File: src/rtl/alu_exec_unit_pkg.sv
// Shared op codes, FSM encoding and default widths for the execute-stage ALU.
// Any block that decodes or issues ALU ops imports this package.
package alu_exec_unit_pkg;

    localparam int DEFAULT_WORD_WIDTH  = 32;
    localparam int DEFAULT_MUL_LATENCY = 5;
    localparam int DEFAULT_TAG_WIDTH   = 5;

    typedef enum logic [2:0] {
        OP_ADD  = 3'b000,
        OP_SUB  = 3'b001,
        OP_MUL  = 3'b010,
        OP_AND  = 3'b011,
        OP_OR   = 3'b100,
        OP_XOR  = 3'b101,
        OP_SLT  = 3'b110,
        OP_SLTU = 3'b111
    } alu_op_e;

    typedef enum logic [1:0] {
        ST_IDLE     = 2'd0,
        ST_MUL_RUN  = 2'd1,
        ST_MUL_WAIT = 2'd2
    } exec_state_e;

    // Width of the multiply countdown; never zero, even for a 1-cycle multiply.
    function automatic int mul_cnt_width(input int latency);
        return (latency > 2) ? $clog2(latency) : 1;
    endfunction

endpackage

File: src/rtl/alu_exec_unit_mul_unit.sv
// Multi-cycle multiplier: latches operands on start and raises done once the
// countdown expires. The product stays valid until the next start.
module mul_unit
    import alu_exec_unit_pkg::*;
#(
    parameter int WORD_WIDTH  = DEFAULT_WORD_WIDTH,
    parameter int MUL_LATENCY = DEFAULT_MUL_LATENCY
) (
    input  logic                  clk,
    input  logic                  reset,
    input  logic                  flush,
    input  logic                  start,
    input  logic [WORD_WIDTH-1:0] a,
    input  logic [WORD_WIDTH-1:0] b,
    output logic                  done,
    output logic [WORD_WIDTH-1:0] product
);

    localparam int CW = mul_cnt_width(MUL_LATENCY);
    // The accept edge is the first of the MUL_LATENCY edges, so the count
    // starts two below the latency and done is seen on the final edge.
    localparam logic [CW-1:0] CNT_LOAD = CW'((MUL_LATENCY > 1) ? (MUL_LATENCY - 2) : 0);

    logic [WORD_WIDTH-1:0] a_q;
    logic [WORD_WIDTH-1:0] b_q;
    logic [CW-1:0]         cnt_q;
    logic                  run_q;

    always_ff @(posedge clk) begin
        if (reset || flush) begin
            a_q   <= '0;
            b_q   <= '0;
            cnt_q <= '0;
            run_q <= 1'b0;
        end else if (start) begin
            a_q   <= a;
            b_q   <= b;
            cnt_q <= CNT_LOAD;
            run_q <= 1'b1;
        end else if (run_q) begin
            if (cnt_q == '0) begin
                run_q <= 1'b0;
            end else begin
                cnt_q <= cnt_q - CW'(1);
            end
        end
    end

    assign done    = run_q && (cnt_q == '0);
    assign product = a_q * b_q;

endmodule

File: src/rtl/alu_exec_unit.sv
// Execute-stage unit: single-cycle ALU ops inline, multi-cycle multiply via
// mul_unit, one-entry output register with valid/ready backpressure and flush.
module alu_exec_unit
    import alu_exec_unit_pkg::*;
#(
    parameter int WORD_WIDTH  = DEFAULT_WORD_WIDTH,
    parameter int MUL_LATENCY = DEFAULT_MUL_LATENCY,
    parameter int TAG_WIDTH   = DEFAULT_TAG_WIDTH
) (
    input  logic                  clk,
    input  logic                  reset,
    input  logic                  flush,
    input  logic                  in_valid,
    output logic                  in_ready,
    input  logic [2:0]            in_op,
    input  logic [WORD_WIDTH-1:0] in_a,
    input  logic [WORD_WIDTH-1:0] in_b,
    input  logic [TAG_WIDTH-1:0]  in_tag,
    output logic                  out_valid,
    input  logic                  out_ready,
    output logic [WORD_WIDTH-1:0] out_result,
    output logic [TAG_WIDTH-1:0]  out_tag,
    output logic                  busy
);

    exec_state_e           state_q, state_d;
    logic                  out_valid_q;
    logic [WORD_WIDTH-1:0] out_result_q;
    logic [TAG_WIDTH-1:0]  out_tag_q;
    logic [TAG_WIDTH-1:0]  mul_tag_q;

    logic                  out_free;
    logic                  accept;
    logic                  is_mul;
    logic                  mul_start;
    logic                  mul_done;
    logic [WORD_WIDTH-1:0] mul_product;
    logic [WORD_WIDTH-1:0] alu_result;
    logic                  wr_en;
    logic [WORD_WIDTH-1:0] wr_result;
    logic [TAG_WIDTH-1:0]  wr_tag;

    assign out_free  = !out_valid_q || out_ready;
    assign in_ready  = (state_q == ST_IDLE) && out_free && !flush;
    assign accept    = in_valid && in_ready;
    assign is_mul    = (in_op == OP_MUL);
    assign mul_start = accept && is_mul && (MUL_LATENCY > 1);

    mul_unit #(
        .WORD_WIDTH (WORD_WIDTH),
        .MUL_LATENCY(MUL_LATENCY)
    ) u_mul (
        .clk    (clk),
        .reset  (reset),
        .flush  (flush),
        .start  (mul_start),
        .a      (in_a),
        .b      (in_b),
        .done   (mul_done),
        .product(mul_product)
    );

    // The MUL entry only matters when the latency is 1; longer multiplies
    // take their product from mul_unit.
    always_comb begin
        alu_result = '0;
        case (alu_op_e'(in_op))
            OP_ADD:  alu_result = in_a + in_b;
            OP_SUB:  alu_result = in_a - in_b;
            OP_MUL:  alu_result = in_a * in_b;
            OP_AND:  alu_result = in_a & in_b;
            OP_OR:   alu_result = in_a | in_b;
            OP_XOR:  alu_result = in_a ^ in_b;
            OP_SLT:  alu_result = {{(WORD_WIDTH-1){1'b0}}, ($signed(in_a) < $signed(in_b))};
            OP_SLTU: alu_result = {{(WORD_WIDTH-1){1'b0}}, (in_a < in_b)};
            default: alu_result = '0;
        endcase
    end

    always_comb begin
        state_d   = state_q;
        wr_en     = 1'b0;
        wr_result = alu_result;
        wr_tag    = in_tag;
        case (state_q)
            ST_IDLE: begin
                if (accept) begin
                    if (mul_start) begin
                        state_d = ST_MUL_RUN;
                    end else begin
                        wr_en = 1'b1;
                    end
                end
            end
            ST_MUL_RUN: begin
                if (mul_done) begin
                    if (out_free) begin
                        wr_en     = 1'b1;
                        wr_result = mul_product;
                        wr_tag    = mul_tag_q;
                        state_d   = ST_IDLE;
                    end else begin
                        state_d = ST_MUL_WAIT;
                    end
                end
            end
            ST_MUL_WAIT: begin
                if (out_ready) begin
                    wr_en     = 1'b1;
                    wr_result = mul_product;
                    wr_tag    = mul_tag_q;
                    state_d   = ST_IDLE;
                end
            end
            default: state_d = ST_IDLE;
        endcase
        // A squash discards whatever would have been written this edge.
        if (flush) begin
            state_d = ST_IDLE;
            wr_en   = 1'b0;
        end
    end

    always_ff @(posedge clk) begin
        if (reset) begin
            state_q      <= ST_IDLE;
            out_valid_q  <= 1'b0;
            out_result_q <= '0;
            out_tag_q    <= '0;
            mul_tag_q    <= '0;
        end else begin
            state_q <= state_d;
            if (mul_start) begin
                mul_tag_q <= in_tag;
            end
            if (flush) begin
                out_valid_q <= 1'b0;
            end else if (wr_en) begin
                out_valid_q  <= 1'b1;
                out_result_q <= wr_result;
                out_tag_q    <= wr_tag;
            end else if (out_ready) begin
                out_valid_q <= 1'b0;
            end
        end
    end

    assign out_valid  = out_valid_q;
    assign out_result = out_result_q;
    assign out_tag    = out_tag_q;
    assign busy       = (state_q != ST_IDLE);

endmodule

File: config.mk
export PLATFORM = asap7
export DESIGN_NAME = alu_exec_unit
export DESIGN_NICKNAME = d
export VERILOG_FILES = /design/src/rtl/alu_exec_unit_pkg.sv /design/src/rtl/alu_exec_unit_mul_unit.sv /design/src/rtl/alu_exec_unit.sv
export SDC_FILE = /design/constraint.sdc
export NUM_CORES = 2
export LEC_CHECK = 0
export BUFFER_PORTS_ARGS = -buffer_cell BUFx2_ASAP7_75t_R
export CAP_MARGIN = 10
export CORE_ASPECT_RATIO = 1.2
export CORE_MARGIN = 1
export CORE_UTILIZATION = 65
export CORNER = BC
export DETAILED_ROUTE_END_ITERATION = 7
export PLACE_DENSITY = 0.85
export SETUP_SLACK_MARGIN = 15.0
export SYNTH_ARGS = -nofsm -noshare
export SYNTH_HDL_FRONTEND = slang
export SYNTH_SLANG_ARGS = --single-unit
File: constraint.sdc
# times in ps, capacitances in fF
create_clock -name clk -period 2430 [get_ports clk]
set_input_delay 364.5 -clock clk [delete_from_list [all_inputs] [get_ports clk]]
set_output_delay 364.5 -clock clk [all_outputs]
set_load 1 [all_outputs]
== Yosys cells after proc, flatten, opt, wreduce, memory -nomap -nowiden ==
Index checks and enable logic that the tools add are counted.
W data, S select, Z words.

* Add/sub/neg operators: 3
* Equality and inequality tests: 14
* Multiplexer cells: 30
* Reduce and logical (&&, ||, !) cells: 21
* $lt $le $gt $ge: 2
* Bitwise logic cells: 5
* Multiply operators: 2

{| class="wikitable"
|+ Operators by type and width
! kind !! number
|-
| $pmux W32 S8 || 1
|-
| $mux W32 || 3
|-
| $lt A32 B32 Y1 || 2
|-
| $mul A32 B32 Y32 || 2
|-
| $pmux W32 S2 || 1
|-
| $add A32 B32 Y32 || 1
|-
| $and A32 B32 Y32 || 1
|-
| $or A32 B32 Y32 || 1
|-
| $sub A32 B32 Y32 || 1
|-
| $xor A32 B32 Y32 || 1
|-
| $mux W2 || 8
|-
| $mux W5 || 3
|-
| $eq A3 B3 Y1 const B || 4
|-
| $mux W1 || 11
|-
| $ne A2 B2 Y1 const B || 5
|-
| $pmux W5 S2 || 1
|-
| $eq A3 B2 Y1 const B || 2
|-
| $logic_not A3 Y1 || 2
|-
| $pmux W2 S3 || 1
|-
| $reduce_and A2 Y1 || 3
|-
| $reduce_bool A2 Y1 || 3
|-
| $logic_and A1 B1 Y1 || 5
|-
| $reduce_and A4 Y1 || 1
|-
| $reduce_or A2 Y1 || 2
|-
| 9 further kinds || 12
|}

* Input port bits: 77
* Output and inout port bits: 40
* Word-level logic and storage cells: 87
* Register bits after elaboration: 113

== Depth between registers and ports, before layout ==
* Word-level depth: 11
* Mapped depth: 39
* Mapped depth without buffers: 35

== Hierarchy ==
Synthesis repeated with hierarchy kept, for this count alone.

* Cells, all modules: 5489
* Area, all modules: 584.483 um^2

{| class="wikitable"
|+ Modules (own cells, without submodules)
! module !! area each (um^2) !! instances !! cells each !! seq. area each (um^2)
|-
| alu_exec_unit || 320.293 || 1 || 3044 || 13.122
|-
| mul_unit || 264.190 || 1 || 2445 || 19.829
|}

== Least setup slack after synthesis ==
OpenSTA, ideal clock, no wires.

* Path kind: input to register
* From: in in_a[1]
* To: reg out_result_q[31] (netlist: out_result[31])
* Stages on the path: 36
* Data required time: 2417.0 ps
* Arrival: 1156.1 ps
* Slack: 1260.8 ps
* Path buffers: 5
* Library setup time: 13.0 ps
* Cell sequence: BUFx2 > BUFx2 > BUFx2 > BUFx2 > BUFx2 > AND2x2 > XNOR2x2 > XNOR2x2 > FAx1 > INVx1 > FAx1 > INVx1 > AND3x1 > AO21x1 > AO22x1 > AO32x1 > XNOR2x2 > XNOR2x2 > XNOR2x2 > OA22x2 > FAx1 > FAx1 > MAJx2 > MAJx2 > OA21x2 > OR4x1 > AO21x1 > AO32x1 > OA21x2 > OA211x2 > MAJx2 > MAJx2 > XNOR2x2 > AOI211x1 > AO221x1 > AOI221x1

* Word-level cells in the longest chain between the ends: 5
* Elaborated cells on any way between the ends: 8
* Those cells by class: add/sub: 2; mul: 1; mux: 5

{| class="wikitable"
|+ RTL lines
! what !! RTL line !! RTL
|-
| start, declared || alu_exec_unit.sv:16 || <nowiki>input logic [WORD_WIDTH-1:0] in_a,</nowiki>
|-
| $mul A32 B32 Y32 (tied with other cells) || alu_exec_unit.sv:70 || <nowiki>OP_MUL: alu_result = in_a * in_b;</nowiki>
|-
| $pmux W32 S8 * || alu_exec_unit.sv:67 || <nowiki>case (alu_op_e'(in_op))</nowiki>
|-
| $mux W32 || alu_exec_unit.sv:97 || <nowiki>if (out_free) begin</nowiki>
|-
| $mux W32 || alu_exec_unit.sv:96 || <nowiki>if (mul_done) begin</nowiki>
|-
| $pmux W32 S2 * || alu_exec_unit.sv:85 || <nowiki>case (state_q)</nowiki>
|-
| end signal, assigned || alu_exec_unit.sv:140 || <nowiki>out_result_q <= wr_result;</nowiki>
|-
| end, declared || alu_exec_unit.sv:28 || <nowiki>logic [WORD_WIDTH-1:0] out_result_q;</nowiki>
|}

Every way passes the cells marked *; elsewhere a longest branch is shown, timed or not.
A chain may end at the register's enable or synchronous reset.

== Worst setup path after layout ==
Same ends and word-level chain as after synthesis.

==> flow_metrics.py <==
metrics = {
    "setup_path": {
        "worst-endpoint-arrival_ps": 1174,
        "slowest_stage": "BUFx2",
        "crit_type": "in -> reg",
        "cp_slowest_stage_delay_ps": 63,
        "critPathTopFamily": "adder cells",
        "crit_top_cell": "XNOR2x2",
        "cp-start-kind": "input port",
        "required_ps": 2469,
        "cp-end-kind": "register",
        "worstPathMaxFanout": 45,
        "crit_buf_inv": 3,
    },
    "clock_network": {
        "clock_path_buffers": 2,
        "cts_setup_buffers": 0,
        "h-tree-depth": 4,
        "clockRootBuffer": "BUFx8",
        "cts_inserted_buffers": 17,
        "cts_resized": 0,
        "cts_hold_buffers": 0,
        "cts_tree": "done",
        "cts_sinks": 113,
        "clk_latency_ps": 61,
        "clk_pin_slew_ps": 12,
    },
    "logic_synthesis": {
        "synth_cell_type_count": 41,
        "synth_ff_type": "DFFHQNx1",
        "synth_area_um2": 594,
        "syn_nets": 6434,
        "ys_seq_area_share_pct": 5.55,
        "yosysMostFrequentCell": "INVx1",
        "ys_seq_elements": 113,
        "synth_top_area_cell": "FAx1",
        "syn_inst": 5560,
        "synth.area.top_cells": "FAx1, INVx1, XNOR2x2, NOR2x1, AND2x2",
        "synth_top_area_share_pct": 27.4,
        "async_flop_share_pct": 0,
        "postSynthAreaPerCell_um2": 0.107,
        "ys_warn_count": 1,
        "yosys-top-cells-count": "INVx1, FAx1, NOR2x1",
    },
    "sta": {
        "min_period_over_period_pct": 46.7,
        "report.final.setup_viol": 0,
        "drv_slew": 63,
        "skew_ps": 7.26,
        "worst_pin_slew_ps": 341,
        "layout_setup_ws_ps": 1295,
        "slew_headroom_pct": -6.57,
        "setup_tns_ps": 0,
        "fin_crit_ps": 1135,
        "hold_viol_final": 0,
        "rsz0062_at_grt": "false",
        "fmax_mhz": 881,
    },
    "route": {
        "wl_m4_um": 2100,
        "vias_per_cell": 7.54,
        "drt_iter0_drc": 1086,
        "wl_m3_um": 7710,
        "firstDrtPassIters": 7,
        "vias": 42800,
        "antenna_left": 0,
        "routed_wl_um": 14000,
        "wl_per_cell_um": 2.46,
        "drc": 0,
        "wl_m2_um": 3430,
    },
    "power_and_ir_drop": {
        "peakVddDrop_mv": 10.7,
        "p_per_area_nw_per_um2": 5320,
        "p_leak_nw": 445,
    },
    "global_routing": {
        "grt_pass1_vias": 42000,
        "grt_max_degree": 124,
        "grt-ovfl-total": 0,
        "grt_usage_pct": 16.5,
        "grt_pass1_wl_um": 21700,
    },
    "layout": {
        "fillerInstances": 4391,
        "nets": 6238,
        "final_util_pct": 65.7,
        "drive_above_1_share_pct": 32.1,
        "n_antenna_cell": 0,
        "syn2layout_area_growth_pct": 0.440,
    },
    "placement": {
        "gp_congestion": 0.642,
        "place_ws_ps": 1257,
        "hpwl_um": 10700,
        "io_buffers": 116,
    },
    "run": {
        "maxCapViolCount": 0,
    },
    "hold_path": {
        "hp-class": "reg -> reg",
    },
    "outcome": {
        "violations": "slew limit",
        "status": "complete, but fails checks",
    },
    "floorplan": {
        "initial_utilization_pct": 65.5,
        "rows": 122,
        "die_area_um2": 1040,
        "dieHeight_um": 35.1,
        "coreArea_um2": 907,
        "die_width_um": 29.6,
        "top_level_ports": 117,
    },
}
layer usage:
metal / track usage [%] / vias to the layer above / part of all wire (%)
M7: 0.144 / - / 0.064
M4: 3.58 / 518 / 15
M3: 38.3 / 3923 / 55
M5: 4.98 / 23 / 5.1
M1: - / 14300 / -
M2: 32.7 / 24100 / 25
M6: 0.0181 / 9 / 0.10
stage by stage:
stage | hold slack (ps) | instances | cell area (um2) | power, mW
2_1_floorplan | 39.0 | 5560 | 594 | 2.72
3_3_place_gp | 40.3 | 5648 | 587 | 2.99
3_5_place_dp | 40.0 | 5651 | 588 | 3.02
4_1_cts | 41.0 | 5683 | 596 | 3.15
5_1_grt | 41.7 | 5683 | 596 | 3.26
6_report | 40.8 | 5683 | 596 | 3.17
flip-flops by register name, summed over array words and instances, names as in the netlist:
register,cells
u_mul.run_q,1
u_mul.b_q,32
mul_tag_q,5
u_mul.cnt_q,3
out_tag,5
out_valid,1
state_q,2
out_result,32
u_mul.a_q,32
where the power goes:
group | switching (mW) | internal [mW]
clock | 0.0422 | 0.0876
combinational | 1.44 | 1.53
sequential | 0.00273 | 0.0750
layout make-up:
class | instances | area (um2) | share of cell area [%]
multi-input combinational | 3662 | 472 | 79.2
inverter | 1423 | 62.2 | 10.4
sequential | 113 | 33.0 | 5.52
timing repair buffer | 147 | 11.6 | 1.95
tap | 306 | 8.92 | 1.50
clock buffer | 22 | 7.09 | 1.19
clock inverter | 10 | 1.37 | 0.230
cell usage in the layout, fill, tap and decap left out, types with 27 or more instances in the layout:
master	count
AO221x1	55
AO21x1	161
BUFx2	116
AND2x2	573
BUFx3	27
MAJx2	106
NAND2x1	182
OR2x2	113
XOR2x2	167
NOR2x1	597
DFFHQNx1	113
OA21x2	80
INVx1	1423
XNOR2x2	332
OR3x1	65
AND3x1	80
OA211x2	154
FAx1	797
AOI21x1	36
final timing paths:
kind | to | depth (start not counted) | slack, ps | from
setup / recovery | out_result[31] | 32 | 1295 | in_a[1]
hold / removal | out_tag[4] | 1 | 41 | out_tag[4]
setup reg to reg | out_result[31] | 29 | 1435 | u_mul.a_q[2]
hold reg to reg | out_tag[4] | 1 | 41 | out_tag[4]
cell families (layout without fill, tap and decap cells):
| logic type | Yosys count | after routing | synth area share (%) |
|---|---|---|---|
| simple gates | 1654 | 1654 | 24.5 |
| compound gates | 599 | 599 | 11.6 |
| flops | 113 | 113 | 5.55 |
| fa+ha+maj | 903 | 903 | 29.7 |
| xor+xnor | 506 | 506 | 13.7 |
| buf+inv | 1785 | 1602 | 14.9 |
No activity file was read; power rests on OpenSTA's default activity.
